--- src/rtl/sw_fpga_pkg.sv ---
// sw_fpga_pkg: shared types and constants for the SW-core display path.
//   fmt_state_t  : state encoding of the binary-to-BCD formatter FSM
//   FMT_DATA_W   : default binary input width (26-bit timers, zero-extended score)
//   FMT_DIGITS   : default number of BCD digits driven to HEX0..HEX7
//   bcd_adj3()   : shift-add-3 correction for one BCD digit
package sw_fpga_pkg;

  typedef enum logic [1:0] {
    FMT_IDLE,
    FMT_SHIFT,
    FMT_DONE
  } fmt_state_t;

  localparam int unsigned FMT_DATA_W = 26;
  localparam int unsigned FMT_DIGITS = 8;

  // Digits entering a shift are always 0..9, so d+3 never exceeds 12 and
  // the correction stays inside the digit.
  function automatic logic [3:0] bcd_adj3(input logic [3:0] d);
    return (d >= 4'd5) ? (d + 4'd3) : d;
  endfunction

endpackage

--- src/rtl/bcd_digit_adj.sv ---
// bcd_digit_adj: combinational add-3 correction applied to one BCD digit
// before each shift of the double-dabble accumulator.
//   digit_in  : current accumulator digit
//   digit_out : digit after the conditional +3
module bcd_digit_adj
  import sw_fpga_pkg::*;
(
  input  logic [3:0] digit_in,
  output logic [3:0] digit_out
);

  always_comb begin
    digit_out = bcd_adj3(digit_in);
  end

endmodule

--- src/rtl/score_bcd_formatter.sv ---
// score_bcd_formatter: sequential binary-to-BCD converter (shift-add-3)
// sitting between the SW-core score/timer values and the seven-segment bank.
//   clk, rst_n : system clock, asynchronous active-low reset
//   i_valid    : request strobe, i_data sampled in the same cycle
//   i_data     : unsigned value to convert
//   i_clear    : synchronous clear of outputs, FSM and pending buffer
//   o_busy     : high while shifting
//   o_valid    : one-cycle pulse when o_bcd/o_blank/o_ovf update
//   o_bcd      : packed BCD, digit0 in [3:0], held until next o_valid
//   o_blank    : bit k set when digit k is a leading zero (bit 0 never set)
//   o_ovf      : value did not fit in DIGITS digits; o_bcd has the low digits
// Requests arriving while a conversion runs land in a one-deep pending
// buffer (last value wins) and are started straight from the DONE cycle.
module score_bcd_formatter
  import sw_fpga_pkg::*;
#(
  parameter int unsigned DATA_W = FMT_DATA_W,
  parameter int unsigned DIGITS = FMT_DIGITS
) (
  input  logic                  clk,
  input  logic                  rst_n,
  input  logic                  i_valid,
  input  logic [DATA_W-1:0]     i_data,
  input  logic                  i_clear,
  output logic                  o_busy,
  output logic                  o_valid,
  output logic [4*DIGITS-1:0]   o_bcd,
  output logic [DIGITS-1:0]     o_blank,
  output logic                  o_ovf
);

  localparam int unsigned ACC_W = 4 * DIGITS;
  localparam int unsigned CNT_W = $clog2(DATA_W + 1);
  localparam logic [DIGITS-1:0] BLANK_RST = {{(DIGITS-1){1'b1}}, 1'b0};

  fmt_state_t          state;
  fmt_state_t          state_nxt;

  logic [ACC_W-1:0]    acc;
  logic [ACC_W-1:0]    acc_adj;
  logic [DATA_W-1:0]   shreg;
  logic [CNT_W-1:0]    cnt;
  logic                ovf_sticky;
  logic                pend_full;
  logic [DATA_W-1:0]   pend_data;
  logic [DIGITS-1:0]   blank_nxt;

  for (genvar g = 0; g < DIGITS; g++) begin : g_adj
    bcd_digit_adj u_adj (
      .digit_in  (acc[4*g +: 4]),
      .digit_out (acc_adj[4*g +: 4])
    );
  end

  // A digit is blank when it and every digit above it are zero; digit 0 is
  // always shown so a zero value displays a single "0".
  always_comb begin
    logic zero_run;
    zero_run  = 1'b1;
    blank_nxt = '0;
    for (int unsigned k = DIGITS; k > 1; k--) begin
      zero_run       = zero_run & (acc[4*(k-1) +: 4] == 4'd0);
      blank_nxt[k-1] = zero_run;
    end
  end

  always_ff @(posedge clk or negedge rst_n) begin
    if (!rst_n) begin
      state <= FMT_IDLE;
    end else begin
      state <= state_nxt;
    end
  end

  // DATA_W shifts: the counter is loaded with DATA_W and the last shift is
  // the one taken while it reads 1.
  always_comb begin
    state_nxt = state;
    case (state)
      FMT_IDLE:  if (i_valid) state_nxt = FMT_SHIFT;
      FMT_SHIFT: if (cnt == CNT_W'(1)) state_nxt = FMT_DONE;
      FMT_DONE:  state_nxt = (i_valid || pend_full) ? FMT_SHIFT : FMT_IDLE;
      default:   state_nxt = FMT_IDLE;
    endcase
    if (i_clear) begin
      state_nxt = FMT_IDLE;
    end
  end

  always_comb begin
    o_busy = (state == FMT_SHIFT);
  end

  always_ff @(posedge clk or negedge rst_n) begin
    if (!rst_n) begin
      acc        <= '0;
      shreg      <= '0;
      cnt        <= '0;
      ovf_sticky <= 1'b0;
      pend_full  <= 1'b0;
      pend_data  <= '0;
      o_valid    <= 1'b0;
      o_bcd      <= '0;
      o_blank    <= BLANK_RST;
      o_ovf      <= 1'b0;
    end else if (i_clear) begin
      acc        <= '0;
      shreg      <= '0;
      cnt        <= '0;
      ovf_sticky <= 1'b0;
      pend_full  <= 1'b0;
      pend_data  <= '0;
      o_valid    <= 1'b0;
      o_bcd      <= '0;
      o_blank    <= BLANK_RST;
      o_ovf      <= 1'b0;
    end else begin
      o_valid <= 1'b0;
      case (state)
        FMT_IDLE: begin
          if (i_valid) begin
            shreg      <= i_data;
            acc        <= '0;
            cnt        <= CNT_W'(DATA_W);
            ovf_sticky <= 1'b0;
          end
        end
        FMT_SHIFT: begin
          {acc, shreg} <= {acc_adj[ACC_W-2:0], shreg, 1'b0};
          ovf_sticky   <= ovf_sticky | acc_adj[ACC_W-1];
          cnt          <= cnt - CNT_W'(1);
          if (i_valid) begin
            pend_data <= i_data;
            pend_full <= 1'b1;
          end
        end
        FMT_DONE: begin
          o_bcd   <= acc;
          o_blank <= blank_nxt;
          o_ovf   <= ovf_sticky;
          o_valid <= 1'b1;
          // A fresh request in this cycle wins over the buffered one.
          if (i_valid || pend_full) begin
            shreg      <= i_valid ? i_data : pend_data;
            acc        <= '0;
            cnt        <= CNT_W'(DATA_W);
            ovf_sticky <= 1'b0;
          end
          pend_full <= 1'b0;
        end
        default: begin
          pend_full <= 1'b0;
        end
      endcase
    end
  end

endmodule

--- config.mk ---
export PLATFORM = asap7
export DESIGN_NAME = score_bcd_formatter
export DESIGN_NICKNAME = d
export VERILOG_FILES = /design/src/rtl/sw_fpga_pkg.sv /design/src/rtl/bcd_digit_adj.sv /design/src/rtl/score_bcd_formatter.sv
export SDC_FILE = /design/constraint.sdc
export NUM_CORES = 1
export LEC_CHECK = 0
export ABC_AREA = 1
export ABC_CLOCK_PERIOD_IN_PS = 230
export BUFFER_PORTS_ARGS = -buffer_cell BUFx2_ASAP7_75t_R
export CORE_MARGIN = 2
export CORE_UTILIZATION = 45
export CORNER = BC
export CTS_CLUSTER_DIAMETER = 8
export CTS_CLUSTER_SIZE = 24
export DETAILED_ROUTE_END_ITERATION = 16
export SLEW_MARGIN = 20
export SYNTH_ARGS = -nofsm -noshare
export SYNTH_HDL_FRONTEND = slang
export SYNTH_SLANG_ARGS = --single-unit
--- constraint.sdc ---
# times in ps, capacitances in fF
create_clock -name clk -period 230 [get_ports clk]
set_input_delay 34.5 -clock clk [delete_from_list [all_inputs] [get_ports clk]]
set_output_delay 34.5 -clock clk [all_outputs]
set_load 2 [all_outputs]
Word level (Yosys, flattened, before mapping) --
Cells that the tools add are included.
Operators by class: $add $sub $neg 9, multiply operators 0, div/mod/pow operators 0, magnitude comparators 8, eq/ne operators 8, shifts and indexed selects 0, mux-type cells 43, bitwise gates (word level) 7, reductions and logical operators 15
Operators by type and width (number):
- $mux 32 | 5
- $mux 26 | 6
- $pmux 32 s3 | 1
- $pmux 26 s3 | 1
- $add 4x2->4 const B | 8
- $ge 4x3->1 const B | 8
- $mux 4 | 8
- $logic_not 4->1 | 7
- $mux 8 | 2
- $mux 5 | 3
- $pmux 5 s3 | 1
- $mux 1 | 10
- $ne 3x3->1 const B | 3
- $and 1x1->1 | 6
- $mux 2 | 3
- $pmux 2 s3 | 1
- $eq 5x1->1 const B | 1
- $sub 5x1->5 const B | 1
- $reduce_and 2->1 | 2
- $reduce_bool 2->1 | 2
- $reduce_bool 4->1 | 1
- $ne 3x2->1 const B | 1
- $pmux 1 s3 | 1
- $reduce_and 3->1 | 1
- 7 further kinds | 7
Word-level totals: register bits after elaboration 135, bits in latches 0, RAM bits 0, bits in read-only memories 0, input port bits 30, output and inout bits 43, word-level logic and storage cells 101, memories 0

Depth between registers and ports, before layout --
Gate-level depths: netlist of run 1.
depth in word-level cells 9, mapped depth 9, gate-level depth less buffers 7

Cells and area by module --
From an unflattened synthesis of run 1, not the netlist that was laid out.
Unflattened totals: cell total of the unflattened synthesis 791, area, all modules 112.689 µm²
Modules (own cells, without submodules):
- score_bcd_formatter | times used 1, cells an instance 663, area each 98.575 µm², seq. area each 50.797 µm²
- bcd_digit_adj | times used 8, cells an instance 16, area each 1.764 µm², seq. area each 0.000 µm²

Worst setup path before layout of run 1 --
Ideal clock, no wire load.
kind register to register, start register state[0], end register shreg[10], setup time 15.3 ps, arrival 186.5 ps, data required time 214.7 ps, path slack 28.2 ps, cell stages (with the launch flop) 7, buffers on the path 1, clock period less this slack 201.8 ps, cell sequence DFFASRHQNx1 INVx1 NOR2x1 NOR2x1 BUFx2 AOI21x1 OAI21x1
Between the ends: cells in the longest elaborated chain, start to end 3, elaborated cells between the ends (all ways) 9, those cells by class eq/ne (4); mux (2); reduce/logical (3)
Ends and longest elaborated chain:
- start: declaration | RTL line score_bcd_formatter.sv:36 | fmt_state_t state;
- start signal: assignment | RTL line score_bcd_formatter.sv:71 | state <= state_nxt;
- $eq 2x2->1, or another cell as far along | RTL line score_bcd_formatter.sv:119 | case (state)
- $ne 3x3->1 (no source line), or another cell as far along
- $reduce_and 3->1 (no source line) or $mux 26 (tied branches)
- end signal: assignment | RTL line score_bcd_formatter.sv:122 | shreg <= i_data;
- end signal: assignment | RTL line score_bcd_formatter.sv:129 | {acc, shreg} <= {acc_adj[ACC_W-2:0], shreg, 1'b0};
- end signal: assignment | RTL line score_bcd_formatter.sv:144 | shreg <= i_valid ? i_data : pend_data;
- end: declaration | RTL line score_bcd_formatter.sv:41 | logic [DATA_W-1:0] shreg;
Several ways; a longest one is shown, not always the timed one. A chain may end at the register's enable or synchronous reset.

Worst setup path after layout of run 1 --
start register state[1], end output port o_busy
Between the ends: cells in the longest elaborated chain, start to end 1
Ends and longest elaborated chain:
- $eq 2x1->1 | RTL line score_bcd_formatter.sv:91 | o_busy = (state == FMT_SHIFT);
- end: declaration | RTL line score_bcd_formatter.sv:25 | output logic o_busy,
Every way passes these cells.

==> results of run 1 <==
[metal layers]
layer | wire [um] | part of all wire, % | up-vias | GRT usage, %
M7 | 0 | 0 | - | 0
M6 | 0 | 0 | 0 | 0
M5 | 49 | 2.2 | 0 | 1.61
M4 | 158 | 7.2 | 56 | 2.15
M3 | 1080 | 49 | 307 | 14.0
M2 | 903 | 41 | 4213 | 16.5
M1 | - | - | 2888 | -
[area by class of cell]
class / instances / share of cell area [%]
clock buffer: 24 / 3.47
clock inverter: 8 / 0.550
inverter: 179 / 6.10
multi-input combinational: 416 / 34.5
sequential: 134 / 39.1
tap: 112 / 2.52
tie: 135 / 4.55
timing repair buffer: 147 / 9.22
[metrics by stage]
step / power [W] / cells / setup WS, ps / area [um^2] / util (%)
floorplan: 0.00148 / 905 / 28.2 / 113 / -
global placement: 0.00162 / 1072 / 23.9 / 121 / 52.1
detailed placement: 0.00162 / 1072 / 22.1 / 121 / 52.1
CTS: 0.00257 / 1150 / 11.5 / 129 / 55.8
global route: 0.00265 / 1155 / 6.30 / 130 / 56.0
finish: 0.00256 / 1155 / 13.1 / 130 / 56.0
[sequential cells by signal, indices dropped and copies added (netlist names)]
name        flops
cnt             5
o_ovf           1
pend_full       1
o_bcd          32
state           2
acc            32
o_valid         1
pend_data      26
ovf_sticky      1
shreg          26
o_blank         7
[critical path: cells and delay by family (launching register included)]
kind                   cells  cell delay, ps
buffers and inverters      2              39
and+or+nand+nor            1              17
DFF                        1              64
[placed cells by master, fill, tap and decap left out, drive strengths merged]
master     synthesis  final
AND2              14     14
AND3              14     14
AND4               5      5
AO21              43     43
AO22              26     26
AO32              30     30
AOI21             52     52
AOI22              3      3
AOI221             1      1
BUF               41    171
DFFASRHQN        134    134
INV              179    187
NAND2             86     86
NAND3              1      1
NOR2              47     47
NOR3               1      1
OA21               4      4
OA211              1      1
OA22               3      3
OAI21             39     39
OAI22             36     36
OR4                2      2
OR5                1      1
TIEHI              1    134
TIELO              1      1
XOR2               7      7
[kinds of logic after synthesis]
family,Yosys count
buf+inv,220
simple gates,171
other cells,2
xor+xnor,7
compound gates,238
flops,134
[power by group]
part	internal, W	switching (W)
Clock	0.000559	0.000380
Sequential	0.000717	0.0000843
Combinational	0.000288	0.000534
[worst min path at each step]
stage	cells past startpoint	to	slack, ps
CTS	4	shreg[22]	0.05
detailed placement	1	acc[0]	39
global route	4	shreg[23]	2
global placement	1	acc[0]	39
floorplan	0	o_blank[1]	9
finish	4	shreg[23]	4
==> results.txt, run 1 <==
The post-synthesis cell area is 107 um^2. The floorplan step set the die height to 19.4 um. The number of DRC markers after the initial detailed-route iteration came out at 132. On the worst path, the slowest cell contributes a delay of 64 ps. The largest individual stage delay along the critical path comes from the cell DFFASRHQNx1_ASAP7_75t_R.

Dividing the detail-routed wire length by the instance count gives 1.90 um. The sequential cell area in the final layout is 50.8 um^2. In this run the clock root is driven by a BUFx4_ASAP7_75t_R.

The top flip-flop cell by instance count after synthesis is DFFASRHQNx1_ASAP7_75t_R. The worst endpoint data arrival time is 182 ps. The first-pass GRT wire length is 3510 um. The peak fanout along the critical path came out at 8. The count of hold-fix buffers inserted at cts is 46. The number of cell rows is 56.

The maximum vdd drop came out at 6.71 mV. The normalized max-slew margin is 73.2%. The beginning of the worst hold path is i_data[23]. The clock latency reported for the late side of the worst-skew pair is 62 ps. The worst setup path is captured at a primary output.

After filler insertion, the fill cell instance count of the layout stands at 1,274. The count of final hold-check violations came to 0. The worst slack on hold paths came out at 3.64 ps.

The required time at the endpoint of the critical path came out at 196 ps. For this design the ratio of total power to cell area is 19,700 nW/um^2. The final estimated routing congestion in global placement came out at 0.552. DFFASRHQNx1_ASAP7_75t_R takes more of the synthesized area than any other cell. During I/O placement, the number of pins put on the boundary was 73.

Counting every instance in the synthesized netlist gives 772. The clock net in this run drives a total of 134 sinks. The core area is 232 um^2.

By area, the combinational part of the netlist is dominated by compound AO/OA/AOI/OAI gates. The number of nets at the end of the flow is 1,060. In this run the worst setup path begins at state[1]. The share of flip-flops with an asynchronous set or reset after synthesis came out at 100%. By area the synthesized netlist is led by DFFASRHQNx1_ASAP7_75t_R 48%, INVx1_ASAP7_75t_R 7.1%, NAND2x1_ASAP7_75t_R 6.9%.

The die width is 19.4 um. The most critical setup path has its endpoint at o_busy. The total DRC errors in the routed layout is 0. The area fraction in and, or, nand and nor cells after synthesis is 14.5%.

The max-cap violation count is 0. The launch point of the worst reg-to-reg path is state[0]. In this run the number of H-tree levels came out at 4. For this run, the register share of the synthesized area comes to 47.5%. The clock tree buffer depth is 2.

The flow ran to the end, and the final reports show no timing, DRC or antenna violations. The TritonCTS clock tree is done. The largest net degree at the start of global routing came out at 51.

The share of Yosys cell area claimed by the top area cell type is 47.5%. The post-detailed-placement half-perimeter wirelength came out at 1460 um. Buffers added to address setup during post-CTS repair amount to 0. The distinct cell type count of the synthesized netlist came out at 35.

The final critical delay including setup and external delays is 217 ps. The total iterations of the first detailed-routing run came out at 4. Walking the worst path, the cells encountered are INVx3, NOR2x2, BUFx2. The via count of the first global-routing pass is 6,856. The post-synthesis compound-gate area fraction came out at 26.3%. The all-layer global routing usage is 7.03%.

In the final layout, the multi-input gates occupy 44.7 um^2. Using the TritonRoute via totals, the vias-per-cell ratio works out to 6.46. Static timing analysis puts the maximum clock frequency at 4610 MHz. Dividing the final minimum period by the clock period gives 94.3%. Across the routed clock network, the largest skew measured is 4.40 ps. Summed over all cells, the static leakage comes to 60.2 nW. The total negative setup slack is 0 ps. The max-slew violation count is 0.

For this run, the number of Yosys warnings is 1. For flop-to-flop paths, the worst setup slack is 18 ps. The remaining number of nets flagged by the antenna check after routing came out at 0.

The share of layout cells above drive strength 1 came out at 20.8%. The area added between synthesis and finish is 21.4%. Input and output buffers added on the ports amount to 71. By count the netlist is led by 174 x INVx1_ASAP7_75t_R, 134 x DFFASRHQNx1_ASAP7_75t_R, 84 x NAND2x1_ASAP7_75t_R, 52 x AOI21x1_ASAP7_75t_R, 45 x NOR2x1_ASAP7_75t_R. The worst min-delay path category is in2reg.

The starting utilization of the core area came out at 46.1%. The endpoint identified for the worst register-to-register timing path is shreg[23]. The slew at the pin with the worst max-slew slack came out at 85.9 ps. STA classifies the critical path startpoint as a flop. The clock edge transition at the registers on the reported setup and hold paths came out at 11 ps. The post-synthesis sequential element count came out at 134. Each instance of the synthesized netlist takes up on average 0.139 um^2. Yosys instantiated no cell more often than INVx1_ASAP7_75t_R. The number of diodes added for antenna fixing came out at 0. The number of cell instances on the worst register-to-register path came out at 8.

Clock tree synthesis inserted a total of 17 buffers. The total number of vias is 7,464. Wires add up to 2190 um. Setup repair after global routing left no endpoint under its margin.

The class of the most critical setup path is reg2out. The post-cts repair resize count is 0. The total die area came out at 377 um^2. The synthesized netlist devotes 1.05% of its cell area to XOR and XNOR gates.

The final number of setup-violating endpoints came out at 0. The adder-cell share of the synthesized area came out at 0%. The overall overflow remaining after global route came out at 0.
No activity file was read; power rests on OpenSTA's default activity.
==> run 2: changes to the inputs <==
Settings changed: BUFFER_PORTS_ARGS -buffer_cell BUFx2_ASAP7_75t_R to unset, CELL_PAD_IN_SITES_DETAIL_PLACEMENT set to 0, CELL_PAD_IN_SITES_GLOBAL_PLACEMENT set to 1, DONT_BUFFER_PORTS set to 1, PLACE_DENSITY_LB_ADDON set to 0.1.
==> results.txt, run 2 (synthesis results as in run 1) <==
Entering global routing, the biggest net connects 135 pins. For this run, the top clock speed supported by timing is 4480 MHz. The leakage dissipation is 57.2 nW. The count of boundary I/O pins is 73.

The path with the worst hold slack has its endpoint at shreg[17]. The area added between synthesis and finish is 18.3%. The class of the most critical setup path is reg2reg. The sum of routed wire length over all layers came out at 2240 um.

The worst setup path is captured at a flop. The clock edge transition at the registers on the reported setup and hold paths is 11 ps. The final critical delay including setup and external delays is 223 ps. The final period utilization is 97.0%.

In this run the critical register-to-register path is captured at shreg[9]. TritonCTS built the clock tree. The first detailed-routing pass ran for 4 iterations.

The final standard cell utilization of the core is 54.6%. Counting every sink on the clock net gives 134. The first routing iteration left 146 violations. In this run the worst hold path is classified as in2reg. The number of nets at the end of the flow is 1,019. The worst register-to-register path begins at state[0].

The maximum level of the CTS H-tree is 4. The commonest non-fill, non-tap cell in the layout is INVx1_ASAP7_75t_R. The starting utilization of the core area came out at 46.1%. The required time at the endpoint of the critical path is 276 ps. The sum of M4 wire segment lengths after detailed routing came out at 169 um. The number of port buffers is 0. The delay of the slowest cell on the worst path came out at 51 ps.

The maximum vdd drop is 6.50 mV. The count of final hold-check violations came out at 0. The per-cell routed wire length came out at 2.01 um. The clock tree buffer depth is 2. The core area came out at 232 um^2. Data on the critical path arrives at its endpoint at 269 ps. The beginning of the worst hold path is i_data[17]. The share of layout cells above drive strength 1 is 17.6%. Routability-driven placement finished with a final weighted congestion of 0.557. In the final layout, the registers with the most flip-flops are acc x32, o_bcd x32. The remaining number of nets flagged by the antenna check after routing came out at 0. For this run, design rule violations remaining after detail routing come to 0. The normalized max-slew margin is 33.5%. The detailed router put a total of 893 um of wire on M2. The max-slew violation count is 0. The top cell types in the final layout, fill and taps aside, are 174 x INVx1_ASAP7_75t_R, 134 x DFFASRHQNx1_ASAP7_75t_R, 134 x TIEHIx1_ASAP7_75t_R, 84 x NAND2x1_ASAP7_75t_R, 80 x BUFx2_ASAP7_75t_R. After floorplanning, the core was divided into 56 placement rows. The total CTS buffers came out at 17. The clock latency reported for the late side of the worst-skew pair came out at 63 ps.

The die width is 19.4 um. The clock tree skew after final layout came out at 4.62 ps. The number of cell instances on the worst register-to-register path came out at 8. The placement-stage worst setup slack is 16.1 ps. The reg-to-reg setup timing slack came out at 7 ps. The die covers 377 um^2. The via count of the first global-routing pass came out at 6,985. The worst setup path is launched from a flop.

The run finished with clean final reports. The max-cap violation count came out at 0. Measured along the y axis, the die boundary spans 19.4 um. The number of vias per cell after detailed routing is 6.70. The sum of M3 wire segment lengths after detailed routing came out at 1120 um.

The number of antenna diodes in the final layout is 0. The cell sitting at the root of the clock tree is a BUFx4_ASAP7_75t_R. The final number of setup-violating endpoints is 0. The critical path goes through INVx1, NOR2x1, INVx3, BUFx6f, OAI22x1, AOI21x1, BUFx2, OAI21x1.

The slowest stage of the critical path is the DFFASRHQNx1_ASAP7_75t_R cell. The worst hold path was traced through 4 stages. The total overflow left after global routing is 0. The post-detailed-placement half-perimeter wirelength came out at 1520 um. The total negative setup slack is 0 ps. Summing over every cut layer, the via total after detailed routing is 7,465.

The power density normalized to cell area is 20,800 nW/um^2. The first global-routing pass estimated 3610 um of wire. Setup repair after global routing left no endpoint under its margin. The post-route worst setup slack is 6.83 ps. The peak fanout along the critical path is 10. For the pin with the worst max-slew slack, the measured transition is 213 ps. Across every metal layer, demand over resource in global routing totals 7.19%.
## run 2: what timing repair did
item                       CTS  global route
hold buffers                79             2
setup endpoints to repair    0            12
setup buffers                0             1
hold endpoints to repair   187             4
## run 2: metrics by stage
step / hold slack (ps) / instance area (um^2) / power (W) / std cells
final: 2.10 / 127 / 0.00263 / 1114
after detailed placement: 25.5 / 115 / 0.00157 / 1000
after global routing: 0.473 / 127 / 0.00272 / 1114
after global placement: 25.6 / 115 / 0.00156 / 1000
after CTS: 0.489 / 126 / 0.00264 / 1111
after floorplan: 8.71 / 113 / 0.00148 / 905
## run 2: critical path: cells and delay by family, from the launching register on
kind	cells	cell delay [ps]
AO/OA/AOI/OAI	3	31
buffers and inverters	4	87
flip-flops	1	51
AND/OR/NAND/NOR	1	31
## run 2: routing by layer
metal | GRT usage [%] | share of wire (%)
M5 | 1.79 | 2.4
M2 | 16.2 | 40
M7 | 0 | 0
M4 | 2.23 | 7.6
M3 | 14.8 | 50
M6 | 0 | 0
## run 2: worst max path at each step
stage                        start         to  slack (ps)  cells after the start
after floorplan           state[0]  shreg[10]          28                      6
after global placement    state[1]     cnt[0]          19                      7
after detailed placement  state[1]     cnt[0]          16                      7
after CTS                 state[0]   shreg[2]           5                      8
after global routing      state[0]   shreg[5]         0.4                      8
final                     state[0]   shreg[9]           7                      8
## run 2: power breakdown
part           switching, W  total, W  internal, W
sequential        0.0000847  0.000802     0.000718
clock              0.000379  0.000947     0.000568
combinational      0.000550  0.000885     0.000334
total               0.00101   0.00263      0.00162
## run 2: area by class of cell
type	count	area [um^2]
tie cells	135	5.90
clock buffers	23	4.53
flip-flops and latches	134	50.8
well taps	112	3.27
inverters	179	7.93
clock inverters	9	0.758
multi-input cells	416	44.7
fillers	1225	105
repair buffers	106	8.60
==> run 3: changes to the inputs <==
Settings changed: CORE_UTILIZATION 45 to 50, SYNTH_HIERARCHICAL set to 1, SYNTH_MINIMUM_KEEP_SIZE set to 0.
==> results.txt, run 3 <==
The run finished with clean final reports. The number of DRC markers after the initial detailed-route iteration is 179. Data on the critical path is required at its endpoint by 278 ps.

The sum of routed wire length over all layers came out at 2330 um. Across every metal layer, demand over resource in global routing totals 7.83%. The worst slack on hold paths came out at 2.18 ps. In this run the clock root is driven by a BUFx4_ASAP7_75t_R.

The area added between synthesis and finish came out at 16.7%. The largest registers in the layout are acc x32, o_bcd x32. The total CTS buffers came out at 17. The leakage dissipation is 59.2 nW. The post-synthesis cell area came out at 113 um^2. The initial utilization of the core area, before any placement, comes to 50.7%. The number of nets at the end of the flow is 1,040. The first global-routing pass estimated 3730 um of wire.

The most common cell in the synthesized netlist is INVx1_ASAP7_75t_R. Among all flip-flop cells after synthesis, the most frequent one is DFFASRHQNx1_ASAP7_75t_R. The sum of buffers and inverters on the critical path is 6. The post-synthesis sequential element count is 134. In this run the biggest area consumer among cell types represents 45.1% of the synthesized area.

The die height is 19.0 um. After detailed routing, the average wire length per cell comes to 2.06 um. In this run the worst hold path is classified as in2reg. The worst setup path is launched from a flop. Among all stages on the critical path, the largest delay is contributed by DFFASRHQNx1_ASAP7_75t_R. In this design, the stage delay of the slowest critical-path cell is 51 ps. TritonCTS built the clock tree. The number of vias per cell after detailed routing came out at 6.94. The normalized max-slew margin is 52.0%.

The power density normalized to cell area is 16,100 nW/um^2. The number of cell rows is 55. Setup repair after global routing left no endpoint under its margin. By count the netlist is led by 155 x INVx1_ASAP7_75t_R, 134 x DFFASRHQNx1_ASAP7_75t_R, 79 x NOR2x1_ASAP7_75t_R, 65 x AOI21x1_ASAP7_75t_R, 53 x AO21x1_ASAP7_75t_R. The sink count of the clock tree came out at 134. The total die area is 361 um^2. The clock edge transition at the registers on the reported setup and hold paths came out at 12 ps. The commonest non-fill, non-tap cell in the layout is INVx1_ASAP7_75t_R. Traced cell by cell, the critical path runs through INVx2, NOR2x1, BUFx3, INVx1, BUFx6f, OAI22x1, AOI21x1, BUFx2, OAI21x1, BUFx2. The slew at the pin with the worst max-slew slack came out at 154 ps. The number of diodes added for antenna fixing came out at 0. The final standard cell utilization of the core came out at 59.2%.

The via count of the first global-routing pass came to 7,181. After synthesis, the cell types taking the most area are DFFASRHQNx1_ASAP7_75t_R 45%, AOI21x1_ASAP7_75t_R 6.7%, NOR2x1_ASAP7_75t_R 6.1%. The power after layout is 0.00212 W.

The total number of vias came out at 7,867. The worst endpoint data arrival time is 267 ps. The clock tree buffer depth is 2. The post-synthesis cell count is 791. The total negative setup slack is 0 ps. The maximum vdd drop came out at 6.71 mV.

The share of flip-flops with an asynchronous set or reset after synthesis is 100%. The kind of cell with the highest combined delay along the critical path is buffers and inverters. The cell with the most instances on the worst path is BUFx2_ASAP7_75t_R. The max-slew violation count is 0.

The final estimated routing congestion in global placement is 0.547. DFFASRHQNx1_ASAP7_75t_R takes more of the synthesized area than any other cell. The remaining number of nets flagged by the antenna check after routing came out at 0.

The maximum level of the CTS H-tree came out at 4. The count of final hold-check violations came out at 0. The kind of capture point of the worst setup path is a flop. Clock skew on the completed layout was measured at 7.23 ps. The share of layout cells above drive strength 1 came out at 20.0%.

For this run, the number of Yosys warnings is 40. The netlist uses 35 different library cells. The total DRC errors in the routed layout came out at 0.

The die width came out at 19.0 um. The final number of setup-violating endpoints came out at 0. The largest net degree at the start of global routing is 135. The sequential area share after synthesis is 45.1%. The routed design could run at a clock period as short as 219 ps.

Of the available clock period, the critical path in the final layout requires 95.0%. The core area came out at 222 um^2. Of all nets on the critical path, the largest fanout is 23.

The clock latency reported for the late side of the worst-skew pair is 65 ps. Before antenna repair, the detailed router went through 4 iterations. The max-cap violation count came out at 0. In this run the tool buffered the top-level ports with 0 buffer cells. In the layout the commonest cells are 155 x INVx1_ASAP7_75t_R, 134 x DFFASRHQNx1_ASAP7_75t_R, 134 x TIEHIx1_ASAP7_75t_R, 94 x BUFx2_ASAP7_75t_R, 79 x NOR2x1_ASAP7_75t_R. 73 I/O pins were placed. The class of the most critical setup path is reg2reg. The mean post-synth cell area came out at 0.142 um^2. The post-detailed-placement half-perimeter wirelength came out at 1480 um. The maximum achievable frequency is 4580 MHz. After global routing the overflow that remains totals 0.
## run 3: cells by family after synthesis
| kind of cell | count (synthesis) | share of synthesized area [%] |
|---|---|---|
| AO/OA/AOI/OAI | 290 | 30.8 |
| other | 2 | 0.0776 |
| flip-flops | 134 | 45.1 |
| buffers and inverters | 213 | 10.9 |
| XOR/XNOR | 8 | 1.24 |
| AND/OR/NAND/NOR | 144 | 11.9 |
## run 3: repair_timing
action                     in CTS  in global routing
setup endpoints to repair       0                 20
hold endpoints to repair      187                 63
setup buffers                   0                  2
hold buffers                   81                 14
## run 3: worst register-to-register path: stages, from the launching register on
cell,delay [ps]
DFFASRHQNx1_ASAP7_75t_R,51
INVx2_ASAP7_75t_R,12
NOR2x1_ASAP7_75t_R,13
BUFx3_ASAP7_75t_R,20
INVx1_ASAP7_75t_R,9
BUFx6f_ASAP7_75t_R,25
OAI22x1_ASAP7_75t_R,25
AOI21x1_ASAP7_75t_R,9
BUFx2_ASAP7_75t_R,16
OAI21x1_ASAP7_75t_R,8
BUFx2_ASAP7_75t_R,15
## run 3: path summary, 6_finish.rpt
check | start | to | slack, ps | depth (start not counted)
min | i_data[24] | pend_data[24] | 2 | 4
max | state[0] | shreg[20] | 11 | 10
min in group asynchronous | rst_n | o_bcd[21] | 7 | 4
min reg2reg | shreg[25] | acc[0] | 39 | 1
max in group asynchronous | rst_n | o_blank[2] | 102 | 5
max reg2reg | state[0] | shreg[20] | 11 | 10
## run 3: final cells by class
| class | instances | area [um^2] |
|---|---|---|
| Clock inverter | 13 | 1.17 |
| Tie cell | 135 | 5.90 |
| Tap cell | 110 | 3.21 |
| Clock buffer | 19 | 3.83 |
| Multi-Input combinational cell | 442 | 49.5 |
| Inverter | 160 | 7.12 |
| Timing Repair Buffer | 120 | 9.91 |
| Fill cell | 1187 | 90.7 |
| Sequential cell | 134 | 50.8 |
## run 3: through the flow
step                std cells  worst slack (ps)  cell area [um^2]
CTS                      1116              6.38               130
finish                   1133              11.4               131
detailed placement       1003              15.3               119
global placement         1003              19.8               119
floorplan                 924              27.7               119
global route             1133              2.28               131
## run 3: power breakdown
part	total (W)	leakage [nW]	internal [W]	switching, W
sequential	0.000679	13.9	0.000628	0.0000508
clock	0.000909	4.54	0.000506	0.000403
combinational	0.000530	40.7	0.000207	0.000323
total	0.00212	59.2	0.00134	0.000777
## run 3: layer usage
| layer | wire [um] | vias to the layer above | GRT usage [%] |
|---|---|---|---|
| M1 | - | 2915 | - |
| M2 | 886 | 4425 | 18.6 |
| M3 | 1130 | 465 | 15.1 |
| M4 | 246 | 62 | 2.68 |
| M5 | 72 | 0 | 2.04 |
| M6 | 0 | 0 | 0 |
| M7 | 0 | - | 0 |
